--- src/rtl/conv_center_scheduler_if.sv ---
// Bus bundle for conv_center_scheduler: layer control, Allocator fan-out/fan-in
// and the raster-ordered result stream. master = scheduler side, slave = environment.
interface conv_center_scheduler_if #(
  parameter int unsigned NUM_ALLOC = 4,
  parameter int unsigned COORD_W   = 8,
  parameter int unsigned DATA_W    = 18
);
  logic                        start;
  logic [COORD_W-1:0]          img_width;
  logic [COORD_W-1:0]          img_height;
  logic [2:0]                  filter_dim;
  logic                        busy;
  logic                        done;
  logic [COORD_W-1:0]          center_x;
  logic [COORD_W-1:0]          center_y;
  logic [NUM_ALLOC-1:0]        center_write_enable;
  logic [NUM_ALLOC-1:0]        alloc_result_ready;
  logic [NUM_ALLOC*DATA_W-1:0] alloc_result_data;
  logic                        out_valid;
  logic                        out_ready;
  logic [DATA_W-1:0]           out_data;
  logic [COORD_W-1:0]          out_x;
  logic [COORD_W-1:0]          out_y;

  modport master (
    input  start, img_width, img_height, filter_dim,
    input  alloc_result_ready, alloc_result_data, out_ready,
    output busy, done, center_x, center_y, center_write_enable,
    output out_valid, out_data, out_x, out_y
  );

  modport slave (
    output start, img_width, img_height, filter_dim,
    output alloc_result_ready, alloc_result_data, out_ready,
    input  busy, done, center_x, center_y, center_write_enable,
    input  out_valid, out_data, out_x, out_y
  );
endinterface

--- src/rtl/conv_center_scheduler.sv ---
// conv_center_scheduler: walks output centers of one convolution layer in raster
// order, deals them round-robin to NUM_ALLOC Allocators and re-emits the results in
// raster order on a ready/valid stream.
// Optional feature macro: SCHED_STATS_EN adds the stall_cycles counter output.
module conv_center_scheduler #(
  parameter int unsigned NUM_ALLOC = 4,
  parameter int unsigned COORD_W   = 8,
  parameter int unsigned DATA_W    = 18
) (
  input  logic                     clk,
  input  logic                     rst,
  conv_center_scheduler_if.master  bus
`ifdef SCHED_STATS_EN
  ,
  output logic [31:0]              stall_cycles
`endif
);

  localparam int unsigned PTR_W = (NUM_ALLOC > 1) ? $clog2(NUM_ALLOC) : 1;
  localparam logic [PTR_W-1:0] PTR_LAST = PTR_W'(NUM_ALLOC - 1);

  localparam logic [1:0] ST_IDLE   = 2'd0;
  localparam logic [1:0] ST_ISSUE  = 2'd1;
  localparam logic [1:0] ST_DRAIN  = 2'd2;
  localparam logic [1:0] ST_FINISH = 2'd3;

  localparam logic [1:0] SL_FREE = 2'd0;
  localparam logic [1:0] SL_PEND = 2'd1;
  localparam logic [1:0] SL_FULL = 2'd2;

  logic [1:0]           r_state;
  logic                 r_busy;
  logic                 r_done;
  logic [COORD_W-1:0]   r_half;
  logic [COORD_W:0]     r_x_last;
  logic [COORD_W:0]     r_y_last;
  logic [COORD_W-1:0]   r_cx;
  logic [COORD_W-1:0]   r_cy;

  logic [COORD_W-1:0]   r_center_x;
  logic [COORD_W-1:0]   r_center_y;
  logic [NUM_ALLOC-1:0] r_cwe;
  logic [PTR_W-1:0]     r_issue_ptr;
  logic [PTR_W-1:0]     r_retire_ptr;

  logic [1:0]           r_slot_st   [NUM_ALLOC];
  logic [DATA_W-1:0]    r_slot_data [NUM_ALLOC];
  logic [COORD_W-1:0]   r_slot_x    [NUM_ALLOC];
  logic [COORD_W-1:0]   r_slot_y    [NUM_ALLOC];

  logic                 r_out_valid;
  logic [DATA_W-1:0]    r_out_data;
  logic [COORD_W-1:0]   r_out_x;
  logic [COORD_W-1:0]   r_out_y;

  logic [2:0]           w_half_in;
  logic [COORD_W:0]     w_half_ext;
  logic [COORD_W:0]     w_x_last;
  logic [COORD_W:0]     w_y_last;
  logic                 w_empty;
  logic                 w_start_ok;
  logic                 w_issue_free;
  logic                 w_do_issue;
  logic                 w_x_end;
  logic                 w_y_end;
  logic                 w_accept;
  logic                 w_load;
  logic                 w_all_free;

  // Config decode; all bound arithmetic in COORD_W+1 bits so 255-wide images don't wrap.
  assign w_half_in  = bus.filter_dim >> 1;
  assign w_half_ext = {{(COORD_W-2){1'b0}}, w_half_in};
  assign w_x_last   = {1'b0, bus.img_width} - (COORD_W+1)'(1) - w_half_ext;
  assign w_y_last   = {1'b0, bus.img_height} - (COORD_W+1)'(1) - w_half_ext;
  assign w_empty    = ({1'b0, bus.img_width} <= (w_half_ext << 1)) ||
                      ({1'b0, bus.img_height} <= (w_half_ext << 1));
  assign w_start_ok = (r_state == ST_IDLE) && bus.start;

  assign w_issue_free = (r_slot_st[r_issue_ptr] == SL_FREE);
  assign w_do_issue   = (r_state == ST_ISSUE) && w_issue_free;
  assign w_x_end      = ({1'b0, r_cx} == r_x_last);
  assign w_y_end      = ({1'b0, r_cy} == r_y_last);
  assign w_accept     = r_out_valid && bus.out_ready;
  assign w_load       = !r_out_valid && (r_slot_st[r_retire_ptr] == SL_FULL);

  // Drain completes only once every slot has handed its result downstream.
  always_comb begin
    w_all_free = 1'b1;
    for (int i = 0; i < NUM_ALLOC; i++) begin
      if (r_slot_st[i] != SL_FREE) w_all_free = 1'b0;
    end
  end

  // Layer FSM, config latch and raster walk of the next center to issue.
  always_ff @(posedge clk) begin
    if (!rst) begin
      r_state  <= ST_IDLE;
      r_busy   <= 1'b0;
      r_done   <= 1'b0;
      r_half   <= '0;
      r_x_last <= '0;
      r_y_last <= '0;
      r_cx     <= '0;
      r_cy     <= '0;
    end else begin
      case (r_state)
        ST_IDLE: begin
          r_done <= 1'b0;
          if (bus.start) begin
            r_busy   <= 1'b1;
            r_half   <= w_half_ext[COORD_W-1:0];
            r_x_last <= w_x_last;
            r_y_last <= w_y_last;
            r_cx     <= w_half_ext[COORD_W-1:0];
            r_cy     <= w_half_ext[COORD_W-1:0];
            r_state  <= w_empty ? ST_FINISH : ST_ISSUE;
          end
        end
        ST_ISSUE: begin
          if (w_do_issue) begin
            if (w_x_end) begin
              r_cx <= r_half;
              if (w_y_end) r_state <= ST_DRAIN;
              else         r_cy <= r_cy + COORD_W'(1);
            end else begin
              r_cx <= r_cx + COORD_W'(1);
            end
          end
        end
        ST_DRAIN: begin
          if (w_all_free && !r_out_valid) r_state <= ST_FINISH;
        end
        ST_FINISH: begin
          r_done  <= 1'b1;
          r_busy  <= 1'b0;
          r_state <= ST_IDLE;
        end
        default: r_state <= ST_IDLE;
      endcase
    end
  end

  // Issue port: one-cycle one-hot strobe plus shared coordinates; round-robin pointer.
  always_ff @(posedge clk) begin
    if (!rst) begin
      r_cwe       <= '0;
      r_center_x  <= '0;
      r_center_y  <= '0;
      r_issue_ptr <= '0;
    end else begin
      r_cwe <= '0;
      if (w_start_ok) begin
        r_issue_ptr <= '0;
      end else if (w_do_issue) begin
        r_cwe       <= NUM_ALLOC'(1) << r_issue_ptr;
        r_center_x  <= r_cx;
        r_center_y  <= r_cy;
        r_issue_ptr <= (r_issue_ptr == PTR_LAST) ? '0 : r_issue_ptr + PTR_W'(1);
      end
    end
  end

  // Per-slot FREE -> PENDING -> FULL -> FREE; each transition needs a distinct
  // source state, so issue, capture and retire never collide on one slot.
  always_ff @(posedge clk) begin
    if (!rst) begin
      for (int i = 0; i < NUM_ALLOC; i++) begin
        r_slot_st[i]   <= SL_FREE;
        r_slot_data[i] <= '0;
        r_slot_x[i]    <= '0;
        r_slot_y[i]    <= '0;
      end
    end else begin
      for (int i = 0; i < NUM_ALLOC; i++) begin
        if (w_do_issue && (r_issue_ptr == PTR_W'(i))) begin
          r_slot_st[i] <= SL_PEND;
          r_slot_x[i]  <= r_cx;
          r_slot_y[i]  <= r_cy;
        end else if ((r_slot_st[i] == SL_PEND) && bus.alloc_result_ready[i]) begin
          r_slot_st[i]   <= SL_FULL;
          r_slot_data[i] <= bus.alloc_result_data[i*DATA_W +: DATA_W];
        end else if (w_accept && (r_retire_ptr == PTR_W'(i))) begin
          r_slot_st[i] <= SL_FREE;
        end
      end
    end
  end

  // Retire stage: registered output of the slot at retire_ptr, held until accepted.
  always_ff @(posedge clk) begin
    if (!rst) begin
      r_out_valid  <= 1'b0;
      r_out_data   <= '0;
      r_out_x      <= '0;
      r_out_y      <= '0;
      r_retire_ptr <= '0;
    end else if (w_start_ok) begin
      r_retire_ptr <= '0;
    end else if (w_accept) begin
      r_out_valid  <= 1'b0;
      r_retire_ptr <= (r_retire_ptr == PTR_LAST) ? '0 : r_retire_ptr + PTR_W'(1);
    end else if (w_load) begin
      r_out_valid <= 1'b1;
      r_out_data  <= r_slot_data[r_retire_ptr];
      r_out_x     <= r_slot_x[r_retire_ptr];
      r_out_y     <= r_slot_y[r_retire_ptr];
    end
  end

`ifdef SCHED_STATS_EN
  logic [31:0] r_stall;

  // Counts ISSUE cycles blocked by a busy slot; saturating, cleared on each new layer.
  always_ff @(posedge clk) begin
    if (!rst) begin
      r_stall <= '0;
    end else if (w_start_ok) begin
      r_stall <= '0;
    end else if ((r_state == ST_ISSUE) && !w_issue_free && (r_stall != 32'hFFFF_FFFF)) begin
      r_stall <= r_stall + 32'd1;
    end
  end

  assign stall_cycles = r_stall;
`endif

  assign bus.busy                = r_busy;
  assign bus.done                = r_done;
  assign bus.center_x            = r_center_x;
  assign bus.center_y            = r_center_y;
  assign bus.center_write_enable = r_cwe;
  assign bus.out_valid           = r_out_valid;
  assign bus.out_data            = r_out_data;
  assign bus.out_x               = r_out_x;
  assign bus.out_y               = r_out_y;

endmodule

--- src/flat_wrapper.sv ---
// flat-port wrapper written by rule: the top's interface ports become plain ports
module conv_center_scheduler_flat 
#(
  parameter int unsigned NUM_ALLOC = 4,
  parameter int unsigned COORD_W   = 8,
  parameter int unsigned DATA_W    = 18
)
  (clk, rst, bus_start, bus_img_width, bus_img_height, bus_filter_dim, bus_alloc_result_ready, bus_alloc_result_data, bus_out_ready, bus_busy, bus_done, bus_center_x, bus_center_y, bus_center_write_enable, bus_out_valid, bus_out_data, bus_out_x, bus_out_y);
  conv_center_scheduler_if #(.NUM_ALLOC(NUM_ALLOC), .COORD_W(COORD_W), .DATA_W(DATA_W)) bus_i ();
  input  logic clk;
  input  logic rst;
  input wire logic [$bits(bus_i.start)-1:0] bus_start;
  input wire logic [$bits(bus_i.img_width)-1:0] bus_img_width;
  input wire logic [$bits(bus_i.img_height)-1:0] bus_img_height;
  input wire logic [$bits(bus_i.filter_dim)-1:0] bus_filter_dim;
  input wire logic [$bits(bus_i.alloc_result_ready)-1:0] bus_alloc_result_ready;
  input wire logic [$bits(bus_i.alloc_result_data)-1:0] bus_alloc_result_data;
  input wire logic [$bits(bus_i.out_ready)-1:0] bus_out_ready;
  output wire logic [$bits(bus_i.busy)-1:0] bus_busy;
  output wire logic [$bits(bus_i.done)-1:0] bus_done;
  output wire logic [$bits(bus_i.center_x)-1:0] bus_center_x;
  output wire logic [$bits(bus_i.center_y)-1:0] bus_center_y;
  output wire logic [$bits(bus_i.center_write_enable)-1:0] bus_center_write_enable;
  output wire logic [$bits(bus_i.out_valid)-1:0] bus_out_valid;
  output wire logic [$bits(bus_i.out_data)-1:0] bus_out_data;
  output wire logic [$bits(bus_i.out_x)-1:0] bus_out_x;
  output wire logic [$bits(bus_i.out_y)-1:0] bus_out_y;
  assign bus_i.start = bus_start;
  assign bus_i.img_width = bus_img_width;
  assign bus_i.img_height = bus_img_height;
  assign bus_i.filter_dim = bus_filter_dim;
  assign bus_i.alloc_result_ready = bus_alloc_result_ready;
  assign bus_i.alloc_result_data = bus_alloc_result_data;
  assign bus_i.out_ready = bus_out_ready;
  assign bus_busy = bus_i.busy;
  assign bus_done = bus_i.done;
  assign bus_center_x = bus_i.center_x;
  assign bus_center_y = bus_i.center_y;
  assign bus_center_write_enable = bus_i.center_write_enable;
  assign bus_out_valid = bus_i.out_valid;
  assign bus_out_data = bus_i.out_data;
  assign bus_out_x = bus_i.out_x;
  assign bus_out_y = bus_i.out_y;
  conv_center_scheduler #(.NUM_ALLOC(NUM_ALLOC), .COORD_W(COORD_W), .DATA_W(DATA_W)) u_core (.clk(clk), .rst(rst), .bus(bus_i));
endmodule
--- config.mk ---
export PLATFORM = ihp-sg13g2
export DESIGN_NAME = conv_center_scheduler_flat
export DESIGN_NICKNAME = d
export VERILOG_FILES = /design/src/rtl/conv_center_scheduler_if.sv /design/src/rtl/conv_center_scheduler.sv /design/src/flat_wrapper.sv
export SDC_FILE = /design/constraint.sdc
export NUM_CORES = 1
export LEC_CHECK = 0
export ABC_AREA = 1
export BUFFER_PORTS_ARGS = -buffer_cell sg13g2_buf_2
export CAP_MARGIN = 40
export CORE_ASPECT_RATIO = 1.4
export CORE_MARGIN = 20
export CORE_UTILIZATION = 50
export DETAILED_ROUTE_END_ITERATION = 10
export PLACE_DENSITY = 0.86
export SYNTH_ARGS = -nofsm -noshare
export SYNTH_HDL_FRONTEND = slang
export SYNTH_SLANG_ARGS = --single-unit
--- constraint.sdc ---
create_clock -name clk -period 1.25 [get_ports clk]
set_input_delay 0.125 -clock clk [delete_from_list [all_inputs] [get_ports clk]]
set_output_delay 0.125 -clock clk [all_outputs]
set_load 0.05 [all_outputs]
# [After elaboration in Yosys (flattened, before gate mapping)]
# Memory sizes are Yosys's and may differ from the RTL's. A register that Yosys moved wholly into a read port is not among the register bits.
# Cells that the tools add are included.
[word_totals] memories=4 ramBits=144 elab_cells=225 regBits=65
[op_classes] muxes=103 reduce_logical=43 bitwise_logic=28 n_shift=1 order_cmp=2 n_addsub=8 n_eq_ne=22
[mem_list] memory="u_core.r_slot_data" depth=4 width=18 read_ports=1 rd_clocked_by_memory_dff=1 wr=4 line="conv_center_scheduler.sv:47" source="logic [DATA_W-1:0] r_slot_data [NUM_ALLOC];"
[mem_list] memory="u_core.r_slot_x" depth=4 width=8 read_ports=1 rd_clocked_by_memory_dff=1 wr=4 line="conv_center_scheduler.sv:48" source="logic [COORD_W-1:0] r_slot_x [NUM_ALLOC];"
[mem_list] memory="u_core.r_slot_y" depth=4 width=8 read_ports=1 rd_clocked_by_memory_dff=1 wr=4 line="conv_center_scheduler.sv:49" source="logic [COORD_W-1:0] r_slot_y [NUM_ALLOC];"
[mem_list] memory="u_core.r_slot_st" depth=4 width=2 read_ports=6 rd_clocked_by_memory_dff=2 wr=4 line="conv_center_scheduler.sv:46" source="logic [1:0] r_slot_st [NUM_ALLOC];"
[ops] cell="8-bit 2-to-1 mux" count=14
[ops] cell="18-bit 2-to-1 mux" count=4
[ops] cell="1-bit 2-to-1 mux" count=56
[ops] cell="2-bit 2-to-1 mux" count=24
[ops] cell="8-bit one-hot mux with 2 select lines" count=2
[ops] cell="1-bit OR" count=24
[ops] cell="8-bit by 9-bit == test with 1-bit output" count=2
[ops] cell="8-bit by 1-bit subtractor with 9-bit output, second input constant" count=2
[ops] cell="9-bit by 2-bit subtractor with 9-bit output" count=2
[ops] cell="1-bit logical AND" count=17
[ops] cell="8-bit by 1-bit adder with 8-bit output, second input constant" count=2
[ops] cell="8-bit by 3-bit <= comparator with 1-bit output" count=2
[ops] cell="2-bit by 1-bit == test with 1-bit output, second input constant" count=7
[ops] cell="2-bit == test, second input constant" count=7
[ops] cell="2-bit nonzero test" count=7
[ops] cell="5-bit AND reduction" count=2
[ops] cell="2-bit logical NOT" count=4
[ops] cell="2-bit by 1-bit != test with 1-bit output, second input constant" count=4
[ops] cell="2-bit one-hot mux with 4 select lines" count=1
[ops] cell="2-bit AND reduction" count=4
[ops] cell="3-bit AND reduction" count=2
[ops] cell="2-bit by 1-bit adder with 2-bit output, second input constant" count=2
[ops] cell="1-bit logical NOT" count=4
[ops] cell="2-bit != test, second input constant" count=2
[ops] cell="6 further kinds" count=10

# [Depth between registers and ports, before layout]
# Gate-level depths: netlist of run 1.
[depth] word_depth=9 depth_mapped=13 mapped_depth_nobuf=12

# [Least setup slack after synthesis of run 1]
# No wires, ideal clock.
[synth_path] kind="register to register" start="register u_core.r_state[0]" end="memory u_core.r_slot_data[3][8]" slack_ps=46 n_path_buf=2 t_arrival_ps=1088 path_stages_with_launch=13 synth_period_minus_slack_ps=1204 cell_sequence="dfrbpq_1 inv_2 nor2_2 inv_4 a21oi_2 nand3_1 nand2_2 nor2b_2 nor2_2 buf_8 buf_16 nand2_2 nand2_1"
[synth_lines] item="from (decl)" line="conv_center_scheduler.sv:31" source="logic [1:0] r_state;"
[synth_lines] item="from (signal assigned)" line="conv_center_scheduler.sv:116" source="r_state <= w_empty ? ST_FINISH : ST_ISSUE;"
[synth_lines] item="to (decl)" line="conv_center_scheduler.sv:47"

==> results of run 1 <==
[layout by cell type, fill, tap and decap left out, types with 6 or more instances in the layout]
cell	count
a21oi_2	64
dfrbpq_2	26
and3_1	6
o21ai_1	118
nor2_1	68
xnor2_1	8
nor2_2	39
nor3_1	11
dfrbpq_1	221
buf_8	52
a21oi_1	61
inv_2	19
nand2b_1	13
inv_1	48
buf_2	196
buf_1	130
dlygate4sd3_1	50
nand2_1	254
buf_16	45
inv_4	6
nand3_1	21
a22oi_1	73
buf_4	17
tiehi	247
nor2b_2	6
nor2b_1	6
nand2_2	122
[area by class of cell]
class	count	area (um^2)	area share (%)
multi-input cells	891	8450	28.3
clock buffers	41	1660	5.56
repair buffers	449	5390	18.0
inverters	72	459	1.53
tie cells	247	1790	5.99
flip-flops and latches	247	12100	40.6
clock inverters	1	5.44	0.0182
[path summary, 6_finish.rpt]
kind | end | cells past startpoint | from
max | u_core.r_slot_data[0][10] | 12 | u_core.r_slot_st[0][1]
max reg2reg | u_core.r_slot_data[0][10] | 12 | u_core.r_slot_st[0][1]
min reg2reg | u_core.r_slot_data[0][6] | 2 | u_core.r_slot_data[0][6]
min | u_core.r_y_last[7] | 3 | bus_img_height[7]
[cell families (layout without fill, tap and decap cells)]
kind of cell | Yosys count | after routing | synth area share [%]
and+or+nand+nor | 560 | 560 | 20.7
buffers and inverters | 142 | 563 | 5.79
DFF | 247 | 247 | 58.0
AOI/OAI and AO/OA | 319 | 319 | 14.6
xor gates and xnor gates | 12 | 12 | 0.835
other | 1 | 247 | 0.0348
[layer usage]
layer | global-route usage, % | up-vias | wire (um)
Metal5 | 0 | - | 79
Metal4 | 1.38 | 13 | 6470
Metal3 | 14.8 | 864 | 21500
Metal2 | 31.0 | 5588 | 31000
Metal1 | - | 5542 | -
[state kept, by name (all words and copies together), names as in the netlist, 8 cells and up, named ones only]
signal / cells
u_core.r_slot_x: 32
u_core.bus.out_x: 8
u_core.bus.center_x: 8
u_core.bus.center_y: 8
u_core.r_slot_data: 72
u_core.r_cx: 8
u_core.r_slot_st: 8
u_core.bus.out_data: 18
u_core.r_cy: 8
u_core.r_slot_y: 32
u_core.bus.out_y: 8
u_core.r_x_last: 9
u_core.r_y_last: 9
[synthesized netlist by cell type, drive strengths merged]
cell / instances
a21o: 2
a21oi: 125
a221oi: 1
a22oi: 73
and2: 3
and3: 6
buf: 70
dfrbpq: 247
inv: 72
nand2: 376
nand2b: 13
nand3: 21
nand3b: 5
nand4: 1
nor2: 107
nor2b: 12
nor3: 16
o21ai: 118
tiehi: 1
xnor2: 8
xor2: 4
[power by group]
group,switching (mW),internal [mW]
logic,2.50,1.80
clock network,2.32,4.25
registers,0.296,11.6
total,5.11,17.6
[worst max-delay path, stage by stage, from the launching register on]
cell	delay [ns]
dfrbpq_2	0.19
nor2_2	0.11
nand2_2	0.07
nand2_2	0.04
nand2_2	0.06
a21oi_2	0.11
nand3_1	0.17
nand2_2	0.10
nor2b_2	0.06
nor2_2	0.16
buf_8	0.15
nand2_2	0.06
nand2_2	0.05
[timing repair]
item                       CTS  global route
setup buffers               27            24
hold endpoints to repair    41             9
resized for setup          108           276
hold buffers                41             9
setup endpoints to repair  176           218
pin swaps                   12            49
[stage by stage]
| step | setup TNS [ns] | cell area (um^2) |
|---|---|---|
| 6_report | -15.57 | 29900 |
| 4_1_cts | -0.929 | 28200 |
| 3_3_place_gp | -4.92 | 25200 |
| 3_5_place_dp | -12.17 | 25200 |
| 5_1_grt | -30.63 | 29900 |
| 2_1_floorplan | 0 | 22600 |
==> impl_metrics.ini, run 1 <==
[critical_path]
cp-end-kind = flop
start_kind = flop
arrival_ns = 1.61
cp.required_ns = 1.42
critPathMaxFanout = 8
reg2reg_slack_ns = -0.19
crit_type = flop to flop

[floorplan]
core.rowCount = 63
die_w_um = 213
initial_core_util_pct = 50.8
die-area_mm2 = 0.0599
io_pins = 156
core-area_mm2 = 0.0410
die_y_um = 282
tap_cells = 0

[job]
drv_cap = 0

[run_status]
violations = setup timing
outcome = finished, violations left

[layout]
drive_above_1_share_pct = 30.6
stdcell_count = 1948
diodes = 0
num-nets-final = 2047
syn2layout_area_growth_pct = 43.4
postLayoutCoreUtil_pct = 72.9
fillerInstances = 1505

[clock_tree]
cts_root_buf = buf_8
cts_max_path_buffers = 3
path_clk_slew_ns = 0.03
cts_tree = built
clkSinkCount = 247
cts.htree.levels = 3
cts_buffers = 40
clk_latency_ns = 0.30

[logic_synthesis]
synthTopCellsByArea = dfrbpq_1 (58%), nand2_1 (13%), a21oi_1 (5.4%)
postSynthCellCount = 1281
syn_area_mm2 = 0.0209
yosysTopAreaCell = dfrbpq_1
synth.top_cell.area_share_pct = 58.0
yosysSeqAreaShare_pct = 58.0
yosysWarnings = 1
post_synth_num_cell_types = 31
syn_area_per_cell_um2 = 16.3
ys_ff_latch = 247

[grt]
grt_pass1_wl_um = 78300
grt_max_degree = 9
grt_usage_pct = 11.3
grt_antenna_before_repair = 0
grt_pass1_vias = 10900
grt-ovfl-total = 0

[route]
first_pass_iters = 5
remaining_drc_errors = 0
drt-vias-per-instance = 6.16
wl_um = 59100
drtIter0Drc = 1147
vias = 12000
ant_nets = 0
routedWlPerCell_um = 30.4

[place]
io_buffers = 154
pre_cts_slack_ns = -0.196
dp_cells = 1816
place_congestion = 0.535
hpwl_um = 36500

[sta]
slew_headroom_pct = 88.5
finalCritPeriodShare_pct = 115
drv_fanout = 0
report.final.slew_viol_count = 0
report.final.setup_viol = 156
finClkSkew_ns = 0.0104
grt_setup_unrepaired = yes
fin_crit_ns = 1.44
setup_ws_ns = -0.192
fmax_ghz = 0.693
tightest_slew_ns = 0.287
hold_violations = 0
whs_ns = 0.0222

[power_and_ir_drop]
vdd_drop_max_v = 0.0114
p_total_mw = 22.7
power_density_mw_per_mm2 = 761
cellLeakagePower_nw = 988

[min_path]
hp-class = input pin to flop
Note: power is estimated with default switching activity, not from simulation.
==> inputs of run 2 (changes only) <==
--- a/config.mk
+++ b/config.mk
@@ -13,6 +13,7 @@
 export CORE_UTILIZATION = 50
 export DETAILED_ROUTE_END_ITERATION = 10
 export PLACE_DENSITY = 0.86
+export RECOVER_POWER = 100
 export SYNTH_ARGS = -nofsm -noshare
 export SYNTH_HDL_FRONTEND = slang
 export SYNTH_SLANG_ARGS = --single-unit
==> impl_metrics.ini, run 2 (synthesized netlist as in run 1, its figures left out) <==
[grt]
grt_pass1_vias = 10900
grt-ovfl-total = 0
grt_usage_pct = 11.3
grt_pass1_wl_um = 78300
grt_antenna_before_repair = 0
grt_max_degree = 9

[route]
dr.max_layer_used = Metal5
ant_nets = 0
wl_metal3_um = 21500
remaining_drc_errors = 0
drt-vias-per-instance = 6.17
routedLengthmetal2_um = 31100
wl_um = 59000
routedWlPerCell_um = 30.3
vias = 12000
first_pass_iters = 5
wl_metal4_um = 6360
drtIter0Drc = 1116

[critical_path]
cp_slowest_cell = dfrbpq_2
start_kind = flop
path_delay_family = simple AND/OR/NAND/NOR gates
cp_common_cell = nand2_2
crit_buf_inv = 1
cp.required_ns = 1.42
arrival_ns = 1.62
critPathMaxFanout = 8
cp_cell_sequence = nor2_2 -> nand2_2 -> nand2_2 -> nand2_2 -> a21oi_2 -> nand3_1 -> nand2_2 -> nor2b_2 -> nor2_2 -> buf_8 -> nand2_2 -> nand2_2
crit_type = flop to flop
cp-end-kind = flop
slowest_delay_ns = 0.19

[floorplan]
tap_cells = 0
die_y_um = 282
io_pins = 156
core.rowCount = 63
die_w_um = 213
initial_core_util_pct = 50.8
core-area_mm2 = 0.0410
die-area_mm2 = 0.0599

[layout]
top_regs = u_core.r_slot_data: 72 flops, u_core.r_slot_x: 32 flops, u_core.r_slot_y: 32 flops
layout_common_cells = nand2_1 (254), tiehi (247), dfrbpq_1 (222), buf_1 (187), buf_2 (139)
stdcell_count = 1948
drive_above_1_share_pct = 27.7
diodes = 0
num-nets-final = 2047
regMostFlops = u_core.r_slot_data
design_area_mm2 = 0.0298
layout_commonest_cell = nand2_1
largest_reg_flops = 72
syn2layout_area_growth_pct = 42.9

[clock_tree]
cts_buffers = 40
clk_latency_ns = 0.30
clkSinkCount = 247
cts_max_path_buffers = 3
cts_tree = built
cts.htree.levels = 3
path_clk_slew_ns = 0.03
cts_root_buf = buf_8

[place]
placed_cell_area_mm2 = 0.0252
place_congestion = 0.535
hpwl_um = 36500
dp_cells = 1816
io_buffers = 154
pre_cts_slack_ns = -0.196

[sta]
grt_setup_unrepaired = yes
fin_crit_ns = 1.45
report.final.slew_viol_count = 0
report.final.setup_viol = 156
whs_ns = 0.0238
hold_violations = 0
fmax_ghz = 0.688
finClkSkew_ns = 0.0108
drv_fanout = 0
tightest_slew_ns = 0.291
slew_headroom_pct = 88.4
finalCritPeriodShare_pct = 116
setup_ws_ns = -0.203

[min_path]
hp-class = input pin to flop

[run_status]
violations = setup timing
outcome = finished, violations left

[job]
drv_cap = 0

[power_and_ir_drop]
vdd_drop_max_v = 0.0114
power_density_mw_per_mm2 = 762
cellLeakagePower_nw = 984
## run 2: cell count changes in the layout (fill, tap and decap cells not counted)
cell      delta
dfrbpq_1     +1
buf_2       -57
buf_1       +57
dfrbpq_2     -1
## run 2: routing by layer
metal / global-route usage [%] / up-vias
Metal5: 0 / -
Metal4: 1.38 / 9
Metal3: 14.8 / 831
Metal2: 31.0 / 5627
Metal1: - / 5543
## run 2: through the flow
step	power [mW]	TNS, ns	util, %
after detailed placement	15.1	-12.17	61.3
after global routing	23.3	-30.78	72.6
final	22.7	-15.61	72.6
after CTS	21.8	-0.929	68.7
after global placement	14.9	-4.92	61.3
after floorplan	13.8	0	-
## run 2: layout make-up
| cell class | instances | area, um^2 |
|---|---|---|
| Inverter | 72 | 459 |
| Tie cell | 247 | 1790 |
| Multi-Input combinational cell | 891 | 8450 |
| Clock inverter | 1 | 5.44 |
| Sequential cell | 247 | 12100 |
| Fill cell | 1547 | 11200 |
| Timing Repair Buffer | 449 | 5290 |
| Clock buffer | 41 | 1660 |
## run 2: final timing paths
path,from,slack [ns],cells after the start,to
setup / recovery,u_core.r_slot_st[0][1],-0.20,12,u_core.r_slot_data[0][10]
hold reg to reg,u_core.r_slot_data[0][2],0.29,2,u_core.r_slot_data[0][2]
hold / removal,bus_img_height[7],0.02,3,u_core.r_y_last[7]
setup reg to reg,u_core.r_slot_st[0][1],-0.20,12,u_core.r_slot_data[0][10]
## run 2: worst min-delay path: cells and delay by family
kind / cells / cell delay [ns]
AND/OR/NAND/NOR: 1 / 0.05
AO/OA/AOI/OAI: 1 / 0.05
buffers and inverters: 1 / 0.06
## run 2: what timing repair did
| action | CTS | global route |
|---|---|---|
| endpoints found under the hold margin | 41 | 9 |
| setup buffers | 27 | 24 |
| resized for setup | 108 | 276 |
| endpoints found under the setup margin | 176 | 218 |
| pin swaps | 12 | 49 |
| hold buffers | 41 | 9 |
## run 2: report_power, final
part / internal (mW) / switching, mW / total (mW)
sequential: 11.6 / 0.291 / 11.9
combinational: 1.75 / 2.50 / 4.25
clock: 4.25 / 2.32 / 6.57
total: 17.6 / 5.12 / 22.7
==> inputs of run 3 (changes only) <==
--- a/config.mk
+++ b/config.mk
@@ -11,8 +11,9 @@
 export CORE_ASPECT_RATIO = 1.4
 export CORE_MARGIN = 20
 export CORE_UTILIZATION = 50
+export CTS_CLUSTER_SIZE = 5
 export DETAILED_ROUTE_END_ITERATION = 10
-export PLACE_DENSITY = 0.86
+export PLACE_DENSITY = 0.78
 export RECOVER_POWER = 100
 export SYNTH_ARGS = -nofsm -noshare
 export SYNTH_HDL_FRONTEND = slang
==> constraint.sdc (replaced) <==
create_clock -name clk -period 1.25 [get_ports clk]
set_input_delay 0.125 -clock clk [delete_from_list [all_inputs] [get_ports clk]]
set_output_delay 0.125 -clock clk [all_outputs]
set_load 0.005 [all_outputs]
==> impl_metrics.ini, run 3 (synthesized netlist as in run 1, its figures left out) <==
[floorplan]
tap_cells = 0
die-area_mm2 = 0.0599
core-area_mm2 = 0.0410
core.rowCount = 63
initial_core_util_pct = 50.8
io_pins = 156
die_y_um = 282
die_w_um = 213

[layout]
drive_above_1_share_pct = 29.6
syn2layout_area_growth_pct = 50.3
stdcell_count = 1990
num-nets-final = 2084
diodes = 0
layout_commonest_cell = tiehi
top_regs = u_core.r_slot_data: 72 flops, u_core.r_slot_x: 32 flops, u_core.r_slot_y: 32 flops
regMostFlops = u_core.r_slot_data
postLayoutCoreUtil_pct = 76.4
layout_common_cells = tiehi (247), dfrbpq_1 (231), nand2_1 (190), nand2_2 (186), buf_1 (180)
largest_reg_flops = 72

[route]
ant_nets = 0
vias = 12300
drt-vias-per-instance = 6.19
drtIter0Drc = 1096
routedWlPerCell_um = 31.4
routedLengthmetal2_um = 32400
wl_um = 62600
dr.max_layer_used = Metal5
remaining_drc_errors = 0
first_pass_iters = 5
wl_metal3_um = 22000
wl_metal4_um = 8040

[clock_tree]
clk_latency_ns = 0.33
cts_buffers = 59
cts_root_buf = buf_8
cts_tree = built
path_clk_slew_ns = 0.02
cts.htree.levels = 3
clkSinkCount = 247
cts_max_path_buffers = 3

[grt]
grt_antenna_before_repair = 0
grt_pass1_wl_um = 81500
grt_usage_pct = 11.8
grt-ovfl-total = 0
grt_max_degree = 9
grt_pass1_vias = 11100

[sta]
report.final.setup_viol = 157
whs_ns = 0.0201
finalCritPeriodShare_pct = 114
fin_setup_tns_ns = -15.45
fmax_ghz = 0.700
setup_ws_ns = -0.178
drv_fanout = 0
hold_violations = 0
tightest_slew_ns = 0.228
finClkSkew_ns = 0.0170
slew_headroom_pct = 90.9
fin_crit_ns = 1.43
report.final.slew_viol_count = 0
grt_setup_unrepaired = yes

[place]
io_buffers = 154
place_congestion = 0.533
dp_cells = 1819
hpwl_um = 36400

[power_and_ir_drop]
combPwrFrac_pct = 15.7
internal_power_mw = 20.5
clockPowerShare_pct = 38.6
power_frac_seq_pct = 45.7
power_density_mw_per_mm2 = 828
vdd_drop_max_v = 0.0135
p_sw_share_pct = 21.1
cellLeakagePower_nw = 923
p_switching_mw = 5.48
p_total_mw = 26.0

[run_status]
outcome = finished, violations left
violations = setup timing

[critical_path]
cp.required_ns = 1.45
cp-end-kind = flop
arrival_ns = 1.63
crit_type = flop to flop
start_kind = flop
critPathMaxFanout = 5

[min_path]
hp-class = input pin to flop

[job]
drv_cap = 0
run 3: cell types whose count changed in the layout (fill, tap and decap cells not counted), sizes merged:
cell         change
buf             +19
dlygate4sd3     +24
inv              -1
run 3: per-stage QoR:
step                setup slack (ns)  area (um^2)
global placement              -0.133        25300
finish                        -0.178        31300
floorplan                     0.0459        22600
global route                  -0.249        31300
CTS                          -0.0541        30200
detailed placement            -0.157        25300
run 3: critical path: stages (launching register included):
cell and delay, ns:
dfrbpq_2 0.19, nor2_2 0.09, nand2_2 0.08, nand2_2 0.04, nand2_2 0.06, a21oi_2 0.11, buf_1 0.10, nand3_1 0.11
nand2_2 0.07, nor2b_2 0.07, buf_2 0.10, buf_1 0.08, buf_2 0.09, nand2b_1 0.11
run 3: what timing repair did:
| action | 4_1_cts | 5_1_grt |
|---|---|---|
| pin swaps | 14 | 39 |
| endpoints found under the setup margin | 195 | 223 |
| setup buffers | 24 | 15 |
| hold buffers | 74 | 0 |
| resized for setup | 160 | 241 |
| endpoints found under the hold margin | 74 | 0 |
run 3: final timing paths:
check | end | startpoint | slack (ns) | cells after the start
max | u_core.r_slot_st[3][1] | u_core.r_slot_st[0][1] | -0.18 | 13
min | u_core.r_slot_data[3][13] | bus_alloc_result_data[67] | 0.02 | 3
max reg2reg | u_core.r_slot_st[3][1] | u_core.r_slot_st[0][1] | -0.18 | 13
min reg2reg | u_core.r_slot_y[0][2] | u_core.r_slot_y[0][2] | 0.29 | 2
run 3: final cells by class:
class	count	area [um^2]
Fill cell	1475	9690
Clock buffer	66	2780
Timing Repair Buffer	467	5630
Inverter	72	477
Tie cell	247	1790
Multi-Input combinational cell	891	8540
Sequential cell	247	12100
run 3: power by group through the flow:
stage	Clock, mW	Sequential [mW]	Combinational, mW
global route	10.3	11.9	4.39
floorplan	0	11.8	1.59
detailed placement	0	11.9	2.76
finish	10.0	11.9	4.08
global placement	0	11.9	2.68
CTS	9.88	11.8	3.23
run 3: per-layer routing:
metal	GRT usage [%]	vias to the layer above
Metal5	0	-
Metal4	1.00	19
Metal3	15.3	969
Metal2	33.1	5713
Metal1	-	5625
